### src/rtl/rs_ex_unit.sv
// Two-stage integer execute unit for the reservation-station back end.
// E1 latches an issued op; E2 computes ALU/branch results and broadcasts them on the CDB.
module rs_ex_unit (
    input  logic        clk,
    input  logic        rst,
    input  logic        rdy,
    input  logic        rollback_sign_from_rob,
    input  logic [5:0]  opnum_from_rs,
    input  logic [31:0] V1_from_rs,
    input  logic [31:0] V2_from_rs,
    input  logic [31:0] pc_from_rs,
    input  logic [31:0] imm_from_rs,
    input  logic [4:0]  rob_id_from_rs,
    output logic        valid_sign_to_cdb,
    output logic [4:0]  rob_id_to_cdb,
    output logic [31:0] data_to_cdb,
    output logic        jump_sign_to_rob,
    output logic [31:0] target_pc_to_rob
);

    localparam int unsigned XLEN  = 32;
    localparam int unsigned OPW   = 6;
    localparam int unsigned ROBW  = 5;
    localparam int unsigned SHW   = 5;

    localparam logic [ROBW-1:0] INVALID_ROB = ROBW'(0);

    localparam logic [OPW-1:0] OPNUM_NULL  = OPW'(0);
    localparam logic [OPW-1:0] OPNUM_LUI   = OPW'(1);
    localparam logic [OPW-1:0] OPNUM_AUIPC = OPW'(2);
    localparam logic [OPW-1:0] OPNUM_JAL   = OPW'(3);
    localparam logic [OPW-1:0] OPNUM_JALR  = OPW'(4);
    localparam logic [OPW-1:0] OPNUM_BEQ   = OPW'(5);
    localparam logic [OPW-1:0] OPNUM_BNE   = OPW'(6);
    localparam logic [OPW-1:0] OPNUM_BLT   = OPW'(7);
    localparam logic [OPW-1:0] OPNUM_BGE   = OPW'(8);
    localparam logic [OPW-1:0] OPNUM_BLTU  = OPW'(9);
    localparam logic [OPW-1:0] OPNUM_BGEU  = OPW'(10);
    localparam logic [OPW-1:0] OPNUM_ADDI  = OPW'(19);
    localparam logic [OPW-1:0] OPNUM_SLTI  = OPW'(20);
    localparam logic [OPW-1:0] OPNUM_SLTIU = OPW'(21);
    localparam logic [OPW-1:0] OPNUM_XORI  = OPW'(22);
    localparam logic [OPW-1:0] OPNUM_ORI   = OPW'(23);
    localparam logic [OPW-1:0] OPNUM_ANDI  = OPW'(24);
    localparam logic [OPW-1:0] OPNUM_SLLI  = OPW'(25);
    localparam logic [OPW-1:0] OPNUM_SRLI  = OPW'(26);
    localparam logic [OPW-1:0] OPNUM_SRAI  = OPW'(27);
    localparam logic [OPW-1:0] OPNUM_ADD   = OPW'(28);
    localparam logic [OPW-1:0] OPNUM_SUB   = OPW'(29);
    localparam logic [OPW-1:0] OPNUM_SLL   = OPW'(30);
    localparam logic [OPW-1:0] OPNUM_SLT   = OPW'(31);
    localparam logic [OPW-1:0] OPNUM_SLTU  = OPW'(32);
    localparam logic [OPW-1:0] OPNUM_XOR   = OPW'(33);
    localparam logic [OPW-1:0] OPNUM_SRL   = OPW'(34);
    localparam logic [OPW-1:0] OPNUM_SRA   = OPW'(35);
    localparam logic [OPW-1:0] OPNUM_OR    = OPW'(36);
    localparam logic [OPW-1:0] OPNUM_AND   = OPW'(37);

    // E1 issue latch
    logic            e1_valid_q, e1_valid_d;
    logic [OPW-1:0]  e1_op_q,    e1_op_d;
    logic [XLEN-1:0] e1_v1_q,    e1_v1_d;
    logic [XLEN-1:0] e1_v2_q,    e1_v2_d;
    logic [XLEN-1:0] e1_pc_q,    e1_pc_d;
    logic [XLEN-1:0] e1_imm_q,   e1_imm_d;
    logic [ROBW-1:0] e1_rob_q,   e1_rob_d;

    // E2 output registers
    logic            valid_q,  valid_d;
    logic [ROBW-1:0] rob_q,    rob_d;
    logic [XLEN-1:0] data_q,   data_d;
    logic            jump_q,   jump_d;
    logic [XLEN-1:0] target_q, target_d;

    // Execute datapath results
    logic            issue_c;
    logic [XLEN-1:0] pc_plus4_c;
    logic [XLEN-1:0] pc_plus_imm_c;
    logic [XLEN-1:0] op_b_c;
    logic [SHW-1:0]  shamt_c;
    logic            lt_s_c;
    logic            lt_u_c;
    logic            eq_c;
    logic            is_branch_c;
    logic            taken_c;
    logic [XLEN-1:0] res_data_c;
    logic            res_jump_c;
    logic [XLEN-1:0] res_target_c;

    assign issue_c = (opnum_from_rs != OPNUM_NULL) && (rob_id_from_rs != INVALID_ROB);

    // E1 capture; rollback wins over a simultaneous issue
    always_comb begin
        e1_valid_d = e1_valid_q;
        e1_op_d    = e1_op_q;
        e1_v1_d    = e1_v1_q;
        e1_v2_d    = e1_v2_q;
        e1_pc_d    = e1_pc_q;
        e1_imm_d   = e1_imm_q;
        e1_rob_d   = e1_rob_q;
        if (rollback_sign_from_rob) begin
            e1_valid_d = 1'b0;
        end else if (rdy) begin
            e1_valid_d = issue_c;
            if (issue_c) begin
                e1_op_d  = opnum_from_rs;
                e1_v1_d  = V1_from_rs;
                e1_v2_d  = V2_from_rs;
                e1_pc_d  = pc_from_rs;
                e1_imm_d = imm_from_rs;
                e1_rob_d = rob_id_from_rs;
            end
        end
    end

    // Immediate forms take the second operand from imm
    always_comb begin
        op_b_c = e1_v2_q;
        if ((e1_op_q >= OPNUM_ADDI) && (e1_op_q <= OPNUM_SRAI)) begin
            op_b_c = e1_imm_q;
        end
    end

    assign pc_plus4_c    = e1_pc_q + XLEN'(4);
    assign pc_plus_imm_c = e1_pc_q + e1_imm_q;
    assign shamt_c       = op_b_c[SHW-1:0];
    assign lt_s_c        = $signed(e1_v1_q) < $signed(op_b_c);
    assign lt_u_c        = e1_v1_q < op_b_c;
    assign eq_c          = e1_v1_q == e1_v2_q;

    // Branch condition evaluation
    always_comb begin
        is_branch_c = 1'b1;
        taken_c     = 1'b0;
        case (e1_op_q)
            OPNUM_BEQ:  taken_c = eq_c;
            OPNUM_BNE:  taken_c = !eq_c;
            OPNUM_BLT:  taken_c = lt_s_c;
            OPNUM_BGE:  taken_c = !lt_s_c;
            OPNUM_BLTU: taken_c = lt_u_c;
            OPNUM_BGEU: taken_c = !lt_u_c;
            default:    is_branch_c = 1'b0;
        endcase
    end

    // ALU and control-transfer result selection; unknown ops broadcast zero
    always_comb begin
        res_data_c   = '0;
        res_jump_c   = 1'b0;
        res_target_c = pc_plus4_c;
        case (e1_op_q)
            OPNUM_LUI:   res_data_c = e1_imm_q;
            OPNUM_AUIPC: res_data_c = pc_plus_imm_c;
            OPNUM_JAL: begin
                res_data_c   = pc_plus4_c;
                res_jump_c   = 1'b1;
                res_target_c = pc_plus_imm_c;
            end
            OPNUM_JALR: begin
                res_data_c   = pc_plus4_c;
                res_jump_c   = 1'b1;
                res_target_c = (e1_v1_q + e1_imm_q) & ~XLEN'(1);
            end
            OPNUM_ADD,  OPNUM_ADDI:  res_data_c = e1_v1_q + op_b_c;
            OPNUM_SUB:               res_data_c = e1_v1_q - op_b_c;
            OPNUM_AND,  OPNUM_ANDI:  res_data_c = e1_v1_q & op_b_c;
            OPNUM_OR,   OPNUM_ORI:   res_data_c = e1_v1_q | op_b_c;
            OPNUM_XOR,  OPNUM_XORI:  res_data_c = e1_v1_q ^ op_b_c;
            OPNUM_SLL,  OPNUM_SLLI:  res_data_c = e1_v1_q << shamt_c;
            OPNUM_SRL,  OPNUM_SRLI:  res_data_c = e1_v1_q >> shamt_c;
            OPNUM_SRA,  OPNUM_SRAI:  res_data_c = $unsigned($signed(e1_v1_q) >>> shamt_c);
            OPNUM_SLT,  OPNUM_SLTI:  res_data_c = {{(XLEN-1){1'b0}}, lt_s_c};
            OPNUM_SLTU, OPNUM_SLTIU: res_data_c = {{(XLEN-1){1'b0}}, lt_u_c};
            default: begin
                if (is_branch_c) begin
                    res_jump_c   = taken_c;
                    res_target_c = taken_c ? pc_plus_imm_c : pc_plus4_c;
                end
            end
        endcase
    end

    // E2 output update; an empty E1 keeps data/target but drops valid and tag
    always_comb begin
        valid_d  = valid_q;
        rob_d    = rob_q;
        data_d   = data_q;
        jump_d   = jump_q;
        target_d = target_q;
        if (rollback_sign_from_rob) begin
            valid_d  = 1'b0;
            rob_d    = INVALID_ROB;
            data_d   = '0;
            jump_d   = 1'b0;
            target_d = '0;
        end else if (rdy) begin
            if (e1_valid_q) begin
                valid_d  = 1'b1;
                rob_d    = e1_rob_q;
                data_d   = res_data_c;
                jump_d   = res_jump_c;
                target_d = res_target_c;
            end else begin
                valid_d  = 1'b0;
                rob_d    = INVALID_ROB;
                jump_d   = 1'b0;
            end
        end
    end

    always_ff @(posedge clk) begin
        if (!rst) begin
            e1_valid_q <= 1'b0;
            e1_op_q    <= OPNUM_NULL;
            e1_v1_q    <= '0;
            e1_v2_q    <= '0;
            e1_pc_q    <= '0;
            e1_imm_q   <= '0;
            e1_rob_q   <= INVALID_ROB;
            valid_q    <= 1'b0;
            rob_q      <= INVALID_ROB;
            data_q     <= '0;
            jump_q     <= 1'b0;
            target_q   <= '0;
        end else begin
            e1_valid_q <= e1_valid_d;
            e1_op_q    <= e1_op_d;
            e1_v1_q    <= e1_v1_d;
            e1_v2_q    <= e1_v2_d;
            e1_pc_q    <= e1_pc_d;
            e1_imm_q   <= e1_imm_d;
            e1_rob_q   <= e1_rob_d;
            valid_q    <= valid_d;
            rob_q      <= rob_d;
            data_q     <= data_d;
            jump_q     <= jump_d;
            target_q   <= target_d;
        end
    end

    assign valid_sign_to_cdb = valid_q;
    assign rob_id_to_cdb     = rob_q;
    assign data_to_cdb       = data_q;
    assign jump_sign_to_rob  = jump_q;
    assign target_pc_to_rob  = target_q;

endmodule

### config.mk
export PLATFORM = ihp-sg13g2
export DESIGN_NAME = rs_ex_unit
export DESIGN_NICKNAME = d
export VERILOG_FILES = /design/src/rtl/rs_ex_unit.sv
export SDC_FILE = /design/constraint.sdc
export NUM_CORES = 1
export LEC_CHECK = 0
export BUFFER_PORTS_ARGS = -buffer_cell sg13g2_buf_4
export CAP_MARGIN = 20
export CORE_MARGIN = 20
export CORE_UTILIZATION = 35
export CTS_CLUSTER_DIAMETER = 120
export CTS_CLUSTER_SIZE = 7
export DETAILED_ROUTE_END_ITERATION = 6
export PLACE_DENSITY = 0.57
export SLEW_MARGIN = 40
export SYNTH_ARGS = -nofsm -noshare
export SYNTH_HDL_FRONTEND = slang
export SYNTH_SLANG_ARGS = --single-unit
export TNS_END_PERCENT = 20
### constraint.sdc
create_clock -name clk -period 3.9 [get_ports clk]
set_input_delay 0.39 -clock clk [delete_from_list [all_inputs] [get_ports clk]]
set_output_delay 0.39 -clock clk [all_outputs]
set_load 0.03 [all_outputs]
# Word level (Yosys, flattened, before mapping)
# Index checks and enable logic that the tools add are counted.
[totals] out_inout_bits=71 word_cells=93 input_bits=143 regBits=211
[op_classes] order_cmp=4 n_bitwise=5 n_reduce_logical=22 shifts=3 mux=12 add_sub_neg=5 n_eq_ne=30
[op_table] cell="$pmux W32 S13" n=1
[op_table] cell="$add A32 B32 Y32" n=3
[op_table] cell="$mux W32" n=3
[op_table] cell="$pmux W32 S3" n=1
[op_table] cell="$eq A6 B5 Y1 const B" n=13
[op_table] cell="$lt A32 B32 Y1" n=2
[op_table] cell="$eq A6 B6 Y1 const B" n=6
[op_table] cell="$add A32 B3 Y32 const B" n=1
[op_table] cell="$and A32 B32 Y32" n=1
[op_table] cell="$eq A32 B32 Y1" n=1
[op_table] cell="$or A32 B32 Y32" n=1
[op_table] cell="$shl A32 B5 Y32" n=1
[op_table] cell="$shr A32 B5 Y32" n=1
[op_table] cell="$sshr A32 B5 Y32" n=1
[op_table] cell="$sub A32 B32 Y32" n=1
[op_table] cell="$xor A32 B32 Y32" n=1
[op_table] cell="$eq A6 B3 Y1 const B" n=4
[op_table] cell="$reduce_or A2 Y1" n=11
[op_table] cell="$reduce_or A21 Y1" n=1
[op_table] cell="$eq A6 B4 Y1 const B" n=3
[op_table] cell="$eq A6 B2 Y1 const B" n=2
[op_table] cell="$eq A6 B1 Y1 const B" n=1
[op_table] cell="$ge A6 B5 Y1 const B" n=1
[op_table] cell="$le A6 B5 Y1 const B" n=1
[op_table] cell="other kinds (12)" n=19

# Longest topological paths before layout
# Gate-level depths: netlist (run 1).
[logic_depth] word_depth=9 depth_mapped=29 ltp_nobuf=17

# Least setup slack after synthesis (run 1)
# No wires, ideal clock.
[synth_timing] path_kind="reg2reg" start="register e1_op_q[4]" end="register target_q[20], in the netlist target_pc_to_rob[20]" required_ns=3.776 path_stages_with_launch=28 synth_period_minus_slack_ns=3.033 setup_ns=0.124 path_buffers=10 path_slack_ns=0.867 arrival_ns=2.909 cell_sequence="dfrbpq_1 -> buf_8 -> nor2b_2 -> and2_1 -> buf_8 -> nand3_1 -> and2_1 -> buf_2 -> a221oi_1 -> and4_1 -> a221oi_1 -> buf_2 -> o21ai_1 -> buf_2 -> nand3_1 -> buf_4 -> a221oi_1 -> a22oi_1 -> and3_2 -> or3_1 -> buf_2 -> a221oi_1 -> buf_4 -> nand2_2 -> buf_8 -> buf_8 -> a22oi_1 -> a21oi_1"
[synth_via] elab_chain_len=9 elab_cells_between_ends=44 classes_between="order compare (4); eq/ne (29); mux (6); reduce/logical (5)"
[synth_lines] item="start: declaration" line_no="61" text="logic [OPW-1:0] e1_op_q, e1_op_d;"
[synth_lines] item="start signal: assignment" line_no="227" text="e1_op_q <= e1_op_d;"
[synth_lines] item="$ge A6 B5 Y1 or $le A6 B5 Y1 (tied branches)" line_no="119" text="if ((e1_op_q >= OPNUM_ADDI) && (e1_op_q <= OPNUM_SRAI)) begin"
[synth_lines] item="$logic_and A1 B1 Y1" line_no="119"
[synth_lines] item="$mux W32" line_no="119"
[synth_lines] item="$lt A32 B32 Y1, on equally long branches" line_no="128, 127"
[synth_lines] item="$logic_not A1 Y1, on equally long branches" line_no="141, 139"
[synth_lines] item="$pmux W1 S6" line_no="135" text="case (e1_op_q)"
[synth_lines] item="$mux W32" line_no="177" text="res_target_c = taken_c ? pc_plus_imm_c : pc_plus4_c;"
[synth_lines] item="$mux W32" line_no="175" text="if (is_branch_c) begin"
[synth_lines] item="$pmux W32 S3 *" line_no="151" text="case (e1_op_q)"
[synth_lines] item="end signal: assignment" line_no="237" text="target_q <= target_d;"
[synth_lines] item="end: declaration" line_no="73" text="logic [XLEN-1:0] target_q, target_d;"
# Every way passes the cells marked *; elsewhere a longest branch is shown, timed or not.
# A chain may end at the register's enable or synchronous reset.

# Worst setup path in the final report (run 1)
[layout_timing] start="register e1_op_q[4]" end="register target_q[18], in the netlist target_pc_to_rob[18]"
# The elaborated chain is that of the path after synthesis.

==> results by group, run 1 <==
Setup path
  • Crit. Startpoint: e1_op_q[4]
  • Worst Path Required: between 4 and 5 ns
  • Max FO, Critical Path: 8
  • Critical Path AT: about 3.9 ns
  • Reg2Reg Capture Point: target_pc_to_rob[18]
  • R2R Setup Slk: about 0.17 ns
  • Crit end category: flop
  • Worst reg-to-reg path cell count: 22
  • CP startpoint kind: flop
  • Worst flop-to-flop path startpoint: e1_op_q[4]
  • Worst setup path endpoint: target_pc_to_rob[18]
  • Crit Path Class: flop to flop

Worst hold path
  • Hold Crit Start: e1_rob_q[0]
  • Hold Crit Class: flop to flop

Synthesis
  • Yosys cell types: 39
  • Post-synthesis cell count: ~3200
  • Synthesized-area fraction occupied by xor and xnor cells: 0.0791
  • Sequential area share after synthesis: 0.246
  • Area contributors post-synth: dfrbpq_1, mux2_1, o21ai_1
  • Largest area contributor in the netlist: dfrbpq_1
  • Synth warn: 1
  • Number of synthesized register bits: about 210
  • Syn Std Cell Area: between 0.04 and 0.05 mm^2
  • Simple-Gate Fraction of Synth Area: 0.222
  • Post-synthesis mux area share: 0.136
  • Combinational family with the most area after synthesis: simple AND/OR/NAND/NOR gates
  • Post-synthesis average cell area: 13.0 um^2
  • Post-synthesis compound-gate area fraction: 0.217
  • Area share of the largest cell type after synthesis: 0.246
  • Ys flop type: dfrbpq_1

STA
  • Worst-Margin Slew: around 1.1 ns
  • Final Hold Fails: 0
  • Final setup TNS: 0 ns
  • Setup slack after layout: around 0.17 ns
  • Fin Clk Skew: between 0.01 and 0.015 ns
  • Max-slew violations: 0
  • Finish-stage setup viols: 0
  • Slew HR: 0.559
  • Peak Freq: about 270 MHz
  • Tmin final: roughly 3.7 ns
  • Final Cycle Share: 0.955
  • Max-fanout violation count: 0

Floorplanning
  • Std cell rows: 90
  • Initial core utilization: 0.357
  • Core box area: between 0.1 and 0.15 mm^2
  • Die height: between 300 and 400 um
  • Die X: between 300 and 400 um
  • Total die area: around 0.15 mm^2
  • # Taps: 0
  • I/O pins: 214

Layout
  • Layout cell share with drive strength beyond 1: 0.0906
  • Final Core Density: 0.412
  • Area grow syn2layout: 15.4%
  • Finished Cell Area: 0.0485 mm^2
  • Final cell count without fillers: approximately 3700
  • Layout Nets: about 3800
  • Antenna diodes: 0

Flow run
  • Max-Cap Viols: 0

CTS
  • CTS tree: built
  • Post-cts hold buffer count: 0
  • Clock sinks: about 210
  • Htree depth: 3
  • Worst skew pair latency: between 0.2 and 0.3 ns
  • CTS Root Cell: buf_16
  • Total clock buffers created by CTS: 40
  • Deepest clock path buffer count: 3
  • Reg clk slew, reported paths: around 0.02 ns

Routing
  • DRC: 0
  • 1st-pass router iterations: 5
  • Post-DRT Antenna Nets: 0
  • Vias/cell: 6.74
  • Drt first-iter violations: approximately 1800
  • Routed len/inst: between 30 and 40 um
  • Vias: approximately 25000
  • Routed WL: 133 mm

GRT
  • Gr ovfl total: 0
  • First-pass GRT wire length: around 190 mm
  • Tot GR Track Use: 0.113
  • Initial antenna violation count: 0
  • Pin count of the biggest net entering global routing: 9
  • Vias in the first global route: between 20000 and 25000

Pwr
  • Worst vdd ir: 4.05 mV
  • PD cells: around 140 mW/mm^2
  • Static Leakage: approximately 4500 nW

Placed design
  • Cell count after placement: 3619
  • Post-DP HPWL: about 110 mm
  • Area after DPL: 0.0463 mm^2
  • Port Buf Inserts: approximately 210
  • Routability cong.: 0.577
  • DP Worst Slack: 0.0328 ns

Outcome
  • Status: finished, final reports clean
[layout by cell type (no fill, tap or decap), types with 29 or more instances in the layout]
cell type / n
a22oi_1: 93
nand3_1: 94
buf_4: 223
buf_1: 396
xor2_1: 57
dfrbpq_1: 210
buf_16: 41
nor3_1: 56
a221oi_1: 94
nor2_1: 252
mux2_1: 211
and2_1: 202
nand2_1: 234
xnor2_1: 172
mux4_1: 50
nor2b_1: 36
nand4_1: 41
o21ai_1: 343
or2_1: 29
nand2b_1: 52
tiehi: 211
a21o_1: 76
inv_1: 96
a21oi_1: 292
[cell families (layout without fill, tap and decap cells)]
| logic type | count (synthesis) | after routing |
|---|---|---|
| buf+inv | 534 | 797 |
| flops | 211 | 211 |
| simple gates | 1087 | 1087 |
| compound gates | 901 | 901 |
| mux | 261 | 261 |
| other cells | 1 | 211 |
| xor+xnor | 229 | 229 |
[per-stage QoR]
stage               total power [mW]  hold WS, ns
finish                          6.86        0.302
CTS                             6.83        0.293
floorplan                       4.09        0.282
detailed placement              4.50        0.301
global route                    7.09        0.289
global placement                4.50        0.288
[layer usage]
metal	up-vias	wire (um)	track usage
Metal4	64	8140	0.00520
Metal3	1002	63700	0.197
Metal2	11717	60500	0.252
Metal5	-	1000	0.00155
Metal1	12122	-	-
[registers in the layout, indices dropped and copies added, names as in the netlist]
signal	cells
data_to_cdb	32
e1_imm_q	32
e1_op_q	6
e1_pc_q	32
e1_rob_q	5
e1_v1_q	32
e1_v2_q	32
e1_valid_q	1
jump_sign_to_rob	1
rob_id_to_cdb	5
target_pc_to_rob	32
valid_sign_to_cdb	1
[cells in the mapped netlist, types with 7 or more instances]
cell type / count
nor3_1: 57
mux2_1: 211
nor2b_1: 36
or2_1: 29
mux4_1: 50
nand3b_1: 7
a22oi_1: 93
dfrbpq_1: 211
buf_4: 14
and2_1: 205
nor4_1: 16
nand2b_1: 52
xor2_1: 57
or3_1: 14
a21oi_1: 292
a21o_1: 76
and4_1: 10
xnor2_1: 172
o21ai_1: 343
nand3_1: 94
buf_1: 369
buf_8: 18
a221oi_1: 94
buf_2: 36
and3_1: 17
nand2_1: 238
inv_1: 96
nor2_1: 253
nand4_1: 41
[worst min-delay path by stage]
stage	endpoint	slack, ns	depth (start not counted)
after floorplan	rob_id_to_cdb[0]	0.28	2
after global placement	rob_id_to_cdb[1]	0.29	2
after detailed placement	rob_id_to_cdb[1]	0.30	2
after CTS	e1_v2_q[31]	0.29	3
after global routing	e1_v2_q[31]	0.29	3
final	rob_id_to_cdb[0]	0.30	2
[worst max-delay path, stage by stage (launching register included)]
cell and delay [ns]:
dfrbpq_2 0.21, nor2b_2 0.18, and2_2 0.22, buf_1 0.10, nand3_1 0.12, and2_2 0.15
a221oi_1 0.18, buf_2 0.13, and4_1 0.15, a221oi_1 0.17, o21ai_1 0.23, nand3_1 0.26
a221oi_1 0.19, a22oi_1 0.13, and3_2 0.15, or3_1 0.20, a221oi_1 0.21, buf_8 0.13
nand2_2 0.07, buf_8 0.12, buf_4 0.11, a22oi_1 0.11, a21oi_1 0.08
[report_power, final]
part	total (mW)	switching, mW	internal, mW
Clock	2.32	0.753	1.57
Combinational	1.42	0.807	0.615
Sequential	3.11	0.0804	3.03
Total	6.86	1.64	5.21
[final cells by class]
cell class | count | area [um^2]
tie cells | 211 | 1530
fillers | 7649 | 69200
inverters | 97 | 530
repair buffers | 657 | 6620
multi-input cells | 2478 | 27600
flip-flops and latches | 211 | 10300
clock buffers | 43 | 1910
[repair_timing]
| item | 4_1_cts | 5_1_grt |
|---|---|---|
| setup endpoints to repair | 0 | 38 |
| setup buffers | 0 | 35 |
| hold endpoints to repair | 0 | 0 |
| resized for setup | 0 | 13 |
Note: power is estimated with default switching activity, not from simulation.
==> inputs of run 2 (changes only) <==
- CORE_MARGIN: 20 -> 30
- CTS_BUF_LIST: default -> sg13g2_buf_8
- SLEW_MARGIN: 40 -> default
==> run 2 against run 1 <==
  * Worst hold slack lost 0.0082 ns
  * Critical endpoint unchanged
  * Non-clock buffer count fell by 21
  * Total power fell by 14%
==> results by group, run 2 (synthesized netlist as in run 1, its figures left out) <==
STA
  • Final Cycle Share: 0.977 (+0.0220)
  • Worst hold slack: 0.294 ns (-0.00821 ns)
  • Tmin final: 3.81 ns (+0.0858 ns)
  • Final Hold Fails: 0 (unchanged)
  • Finish-stage setup viols: 0 (unchanged)
  • Max-fanout violation count: 0 (unchanged)
  • Peak Freq: 262 MHz (-2.2%)
  • Worst-Margin Slew: 0.655 ns (-0.450 ns)
  • Setup slack after layout: 0.0880 ns (-0.0858 ns)
  • Slew HR: 0.739 (+0.179)
  • Fin Clk Skew: 0.0135 ns (+0.00300 ns)
  • RSZ-0062 raised after global routing: yes
  • Final setup TNS: 0 ns (unchanged)
  • Max-slew violations: 0 (unchanged)

Placed design
  • Routability cong.: 0.545 (-5.4%)
  • Port Buf Inserts: 213 (unchanged)
  • DP Worst Slack: 0.0770 ns (+0.0442 ns)
  • Cell count after placement: 3617 (-0.055%)
  • Post-DP HPWL: 115 mm (+3.4%)

Routing
  • Metal3 wire length: 63.5 mm (-0.29%)
  • DRC: 0 (unchanged)
  • Vias/cell: 6.76 (+0.39%)
  • Routed WL: 136 mm (+2.3%)
  • Vias: 24860 (-0.18%)
  • 1st-pass router iterations: 5 (unchanged)
  • DRT Metal2 WL: 63.0 mm (+4.1%)
  • Metal4 routed WL: 9.22 mm (+13%)
  • Drt first-iter violations: 1985 (+13%)
  • Routed len/inst: 37.1 um (+2.9%)
  • Post-DRT Antenna Nets: 0 (unchanged)

Setup path
  • Worst Path Required: 4.08 ns (+0.02 ns)
  • CP startpoint kind: flop
  • Crit. Startpoint: e1_op_q[4]
  • R2R Setup Slk: 0.09 ns (-0.09 ns)
  • Crit Path Class: flop to flop
  • Worst reg-to-reg path cell count: 25 (+14%)
  • Critical Path AT: 4.00 ns (+0.12 ns)
  • Reg2Reg Capture Point: target_pc_to_rob[18]
  • Crit end category: flop
  • Max FO, Critical Path: 8 (unchanged)
  • Top cell by count, worst path: buf_2
  • Critical Path Max Stage Delay: 0.25 ns (about the same)
  • Critical path buffer and inverter count: 8 (+3)
  • Crit path max-delay family: simple AND/OR/NAND/NOR gates
  • Worst flop-to-flop path startpoint: e1_op_q[4]
  • Slowest CP cell: o21ai_1

Worst hold path
  • Worst Hold Depth: 2 (unchanged)
  • Hold Crit Class: input pin to flop
  • Hold Crit Start: rst
  • Hold path endpoint: e1_imm_q[24]

Floorplanning
  • Total die area: 0.165 mm^2 (+11%)
  • Std cell rows: 91 (+1.1%)
  • # Taps: 0 (unchanged)
  • I/O pins: 214 (unchanged)
  • Core box area: 0.119 mm^2 (+1.1%)
  • Initial core utilization: 0.353 (-0.00392)
  • Die height: 407 um (+5.2%)
  • Die X: 407 um (+5.2%)

CTS
  • CTS tree: built
  • CTS Root Cell: buf_8
  • Clock sinks: 211 (unchanged)
  • Worst skew pair latency: 0.32 ns (+0.04 ns)
  • Post-cts hold buffer count: 0 (unchanged)
  • Reg clk slew, reported paths: 0.03 ns (about the same)
  • Deepest clock path buffer count: 3 (unchanged)
  • Htree depth: 3 (unchanged)
  • Total clock buffers created by CTS: 40 (unchanged)

Layout
  • Commonest non-fill, non-tap cell in the layout: buf_1
  • Register area: 0.0103 mm^2 (about the same)
  • Area grow syn2layout: 12.7%
  • Layout Nets: 3818 (-0.55%)
  • Final cell count without fillers: 3676 (-0.57%)
  • Antenna diodes: 0 (unchanged)
  • Area of the multi-input gates: 0.0276 mm^2 (about the same)
  • Layout cell share with drive strength beyond 1: 0.0887 (-0.00193)
  • Fillers: 7839 (+2.5%)
  • Most frequent cells in the layout: buf_1, o21ai_1, a21oi_1, nor2_1, nand2_1

GRT
  • Tot GR Track Use: 0.104 (-0.00849)
  • First-pass GRT wire length: 193 mm (+2.1%)
  • Gr ovfl total: 0 (unchanged)
  • Initial antenna violation count: 0 (unchanged)
  • Pin count of the biggest net entering global routing: 9 (unchanged)
  • Vias in the first global route: 24153 (-0.029%)

Flow run
  • Max-Cap Viols: 0 (unchanged)

Pwr
  • Worst vdd ir: 4.32 mV (+6.6%)
  • Total Power: 5.91 mW (-14%)
  • PD cells: 125 mW/mm^2 (-12%)
  • Static Leakage: 4650 nW (+2.6%)

Outcome
  • Status: finished, final reports clean
==> run 2: changes by cell type in the layout (fill, tap and decap cells not counted), moves of 2 or more <==
cell	previous run	this run
buf_16	41	0
buf_2	27	25
nor3_1	56	54
buf_8	13	50
nand2_1	234	237
buf_1	396	380
nand2_2	9	6
nor3_2	3	5
==> run 2: power breakdown <==
part           internal (mW)  switching, mW
Sequential              3.02         0.0821
Clock                  0.778          0.609
Combinational          0.609          0.800
==> run 2: what timing repair did <==
| item | in CTS | in global routing |
|---|---|---|
| resized for setup | 0 | 11 |
| endpoints found under the setup margin | 0 | 34 |
| setup buffers | 0 | 16 |
==> run 2: worst reg2reg max path, stage by stage, from the launching register on <==
cell and delay [ns]:
dfrbpq_1 0.23, nor2b_2 0.14, buf_1 0.13, nand2_1 0.09, buf_8 0.11, buf_2 0.13
buf_2 0.14, o21ai_1 0.25, nand3_1 0.22, and2_2 0.16, or2_1 0.15, nor3_1 0.14
o21ai_1 0.13, nand3_1 0.18, nand2_1 0.10, a221oi_1 0.17, buf_2 0.13, and3_2 0.15
or3_1 0.10, buf_1 0.09, a21oi_1 0.07, a21o_1 0.20, buf_8 0.13, buf_2 0.14
a22oi_1 0.11, a21oi_1 0.08
==> run 2: metrics by stage <==
stage | util | area (um^2)
final | 0.398 | 47400
after global routing | 0.398 | 47400
after CTS | 0.397 | 47200
after detailed placement | 0.388 | 46200
after global placement | 0.388 | 46200
after floorplan | - | 43600
==> run 2: per-layer routing <==
layer / share of wire / global-route usage
Metal4: 0.068 / 0.00647
Metal2: 0.46 / 0.239
Metal3: 0.47 / 0.177
Metal5: 0.0053 / 0.000614
==> run 2: worst max path at each step <==
| stage | endpoint | slack (ns) | cells after the start |
|---|---|---|---|
| finish | target_pc_to_rob[18] | 0.09 | 25 |
| global route | target_pc_to_rob[18] | -0.08 | 25 |
| CTS | target_pc_to_rob[16] | 0.07 | 23 |
| detailed placement | data_to_cdb[31] | 0.08 | 17 |
| global placement | data_to_cdb[31] | 0.08 | 17 |
| floorplan | target_pc_to_rob[20] | 0.87 | 27 |
==> run 2: cell type report <==
class | count | share of cell area
flip-flops and latches | 211 | 0.218
multi-input cells | 2478 | 0.582
repair buffers | 636 | 0.136
inverters | 97 | 0.0112
clock inverters | 2 | 0.000383
clock buffers | 41 | 0.0204
tie cells | 211 | 0.0323
==> inputs of run 3 (changes only) <==
- CORE_MARGIN: 30 -> 20
- SETUP_SLACK_MARGIN: default -> 0.3
==> run 3 against run 2 <==
  * Register-to-register slack better by 0.31 ns
  * Cell count grew 1.5%
  * Combinational power up 4%
  * Design area grew 1.6%
  * Via count increased by 1.3%
  * Wire length shrank 1.8%
  * Sequential power about the same
  * Non-clock buffer count rose by 56
  * Die area is 9.6% lower
  * Sequential share of layout area fell by 0.31 points
  * Setup slack gained 0.31 ns
  * Flip-flop and latch count unchanged
  * Critical path type unchanged
  * Critical endpoint is now target_pc_to_rob[6]
  * Largest cell class unchanged
==> results by group, run 3 (synthesized netlist as in run 1, its figures left out) <==
Outcome
  • Status: finished, final reports clean

Routing
  • Routed len/inst: 35.9 um (-3.3%)
  • Post-DRT Antenna Nets: 0 (unchanged)
  • Vias: 25173 (+1.3%)
  • Routed WL: 134 mm (-1.8%)
  • 1st-pass router iterations: 7 (+2)
  • Vias/cell: 6.75 (-0.26%)
  • Drt first-iter violations: 1867 (-5.9%)
  • DRC: 0 (unchanged)

STA
  • Finish-stage setup viols: 0 (unchanged)
  • Tmin final: 3.50 ns (-0.309 ns)
  • Final Cycle Share: 0.898 (-0.0793)
  • Fin Clk Skew: 0.0135 ns (-0.00000230 ns)
  • Max-fanout violation count: 0 (unchanged)
  • Setup slack after layout: 0.397 ns (+0.309 ns)
  • Worst-Margin Slew: 1.01 ns (+0.354 ns)
  • RSZ-0062 raised after global routing: yes
  • Final Hold Fails: 0 (unchanged)
  • Slew HR: 0.598 (-0.141)
  • Peak Freq: 285 MHz (+8.8%)
  • Worst hold slack: 0.304 ns (+0.0103 ns)
  • Max-slew violations: 0 (unchanged)
  • Final setup TNS: 0 ns (unchanged)

Worst hold path
  • Hold Crit Class: flop to flop
  • Hold Crit Start: e1_rob_q[0]
  • Worst Hold Depth: 2 (unchanged)

GRT
  • Grt Metal3 use: 0.197 (+0.0201)
  • Top Usage Layer GRT: Metal2
  • Vias in the first global route: 24289 (+0.56%)
  • Pin count of the biggest net entering global routing: 9 (unchanged)
  • First-pass GRT wire length: 190 mm (-1.6%)
  • Gr ovfl total: 0 (unchanged)
  • Metal4 Usage GRT: 0.00388 (-0.00259)
  • GR Util Metal2: 0.254 (+0.0154)
  • Initial antenna violation count: 0 (unchanged)
  • Tot GR Track Use: 0.113 (+0.00887)

CTS
  • Clock sinks: 211 (unchanged)
  • CTS tree: built
  • Htree depth: 3 (unchanged)
  • CTS Root Cell: buf_8
  • Deepest clock path buffer count: 3 (unchanged)
  • Worst skew pair latency: 0.31 ns (about the same)
  • Total clock buffers created by CTS: 40 (unchanged)
  • Reg clk slew, reported paths: 0.03 ns (about the same)

Floorplanning
  • Initial core utilization: 0.357 (+0.00392)
  • Std cell rows: 90 (-1.1%)
  • I/O pins: 214 (unchanged)
  • # Taps: 0 (unchanged)
  • Total die area: 0.149 mm^2 (-9.6%)
  • Die X: 387 um (-4.9%)
  • Die height: 387 um (-4.9%)
  • Core box area: 0.118 mm^2 (-1.1%)

Layout
  • Layout cell share with drive strength beyond 1: 0.0991 (+0.0105)
  • Area grow syn2layout: 14.4%
  • Final cell count without fillers: 3732 (+1.5%)
  • Commonest non-fill, non-tap cell in the layout: buf_1
  • Final Core Density: 0.409 (+0.0107)
  • Most frequent cells in the layout: buf_1, o21ai_1, a21oi_1, nor2_1, nand2_1
  • Layout Nets: 3874 (+1.5%)
  • Antenna diodes: 0 (unchanged)

Setup path
  • Worst flop-to-flop path startpoint: e1_op_q[4]
  • Stages on the worst setup path: 25 (unchanged)
  • Crit path max-delay family: simple AND/OR/NAND/NOR gates
  • Crit end category: flop
  • Worst reg-to-reg path cell count: 25 (unchanged)
  • Crit Path Class: flop to flop
  • Crit. Startpoint: e1_op_q[4]
  • Max FO, Critical Path: 7 (-1)
  • Worst Path Required: 4.09 ns (about the same)
  • CP startpoint kind: flop
  • Critical Path Max Stage Delay: 0.22 ns (-0.03 ns)
  • Slowest CP cell: and2_2
  • Critical path buffer and inverter count: 8 (unchanged)
  • Critical Path AT: 3.69 ns (-0.31 ns)

Pwr
  • Static Leakage: 4540 nW (-2.4%)
  • Worst vdd ir: 3.58 mV (-17%)
  • PD cells: 125 mW/mm^2 (about the same)

Placed design
  • Port Buf Inserts: 213 (unchanged)
  • Post-DP HPWL: 111 mm (-3.2%)
  • Cell count after placement: 3619 (+0.055%)
  • Routability cong.: 0.577 (+5.7%)
  • DP Worst Slack: 0.0328 ns (-0.0442 ns)

Flow run
  • Max-Cap Viols: 0 (unchanged)
-- run 3: cell count changes in the layout (fill, tap and decap cells not counted), moves of 6 or more --
cell,delta
buf_1,+31
buf_2,+12
buf_8,+8
dfrbpq_1,-6
dfrbpq_2,+6
-- run 3: power breakdown --
part,internal (mW),switching [mW],total (mW)
Sequential,3.03,0.0809,3.11
Combinational,0.641,0.818,1.46
Clock,0.811,0.617,1.43
-- run 3: through the flow --
step | area, um^2 | power, mW
floorplan | 43600 | 4.09
global placement | 46300 | 4.50
detailed placement | 46300 | 4.50
CTS | 47500 | 5.96
global route | 48100 | 6.24
finish | 48100 | 6.00
-- run 3: final timing paths --
kind	to	slack [ns]
worst max-delay path	target_pc_to_rob[6]	0.40
worst min-delay path	rob_id_to_cdb[0]	0.30
worst max register to register	target_pc_to_rob[6]	0.40
worst min register to register	rob_id_to_cdb[0]	0.30
-- run 3: metal layers --
layer	wire length, um	part of all wire
Metal2	60400	0.45
Metal3	63600	0.47
Metal4	8700	0.065
Metal5	1210	0.0090
-- run 3: worst register-to-register path: stages (launching register included) --
cell and delay (ns):
dfrbpq_2 0.20, nor2b_2 0.15, and2_2 0.22, buf_2 0.12, nand3_1 0.12, and2_2 0.13, a221oi_1 0.15, buf_2 0.13
and4_1 0.14, a221oi_1 0.07, buf_2 0.12, o21ai_1 0.14, buf_1 0.10, nand3_1 0.08, buf_4 0.11, a221oi_1 0.13
a22oi_1 0.14, and3_2 0.15, or3_1 0.18, a221oi_1 0.19, buf_8 0.13, nand2_2 0.08, buf_8 0.13, buf_2 0.11
a22oi_1 0.10, a21oi_1 0.08
-- run 3: timing repair --
| action | in CTS | in global routing |
|---|---|---|
| resized for setup | 10 | 39 |
| gates cloned | 0 | 0 |
| endpoints found under the setup margin | 38 | 42 |
| pin swaps | 18 | 46 |
| setup buffers | 27 | 43 |
| hold buffers | 0 | 0 |
-- run 3: area by class of cell --
| class | instances | area, um^2 |
|---|---|---|
| fillers | 7688 | 69600 |
| multi-input cells | 2478 | 27600 |
| clock buffers | 43 | 1010 |
| inverters | 97 | 530 |
| tie cells | 211 | 1530 |
| repair buffers | 692 | 7060 |
| flip-flops and latches | 211 | 10300 |
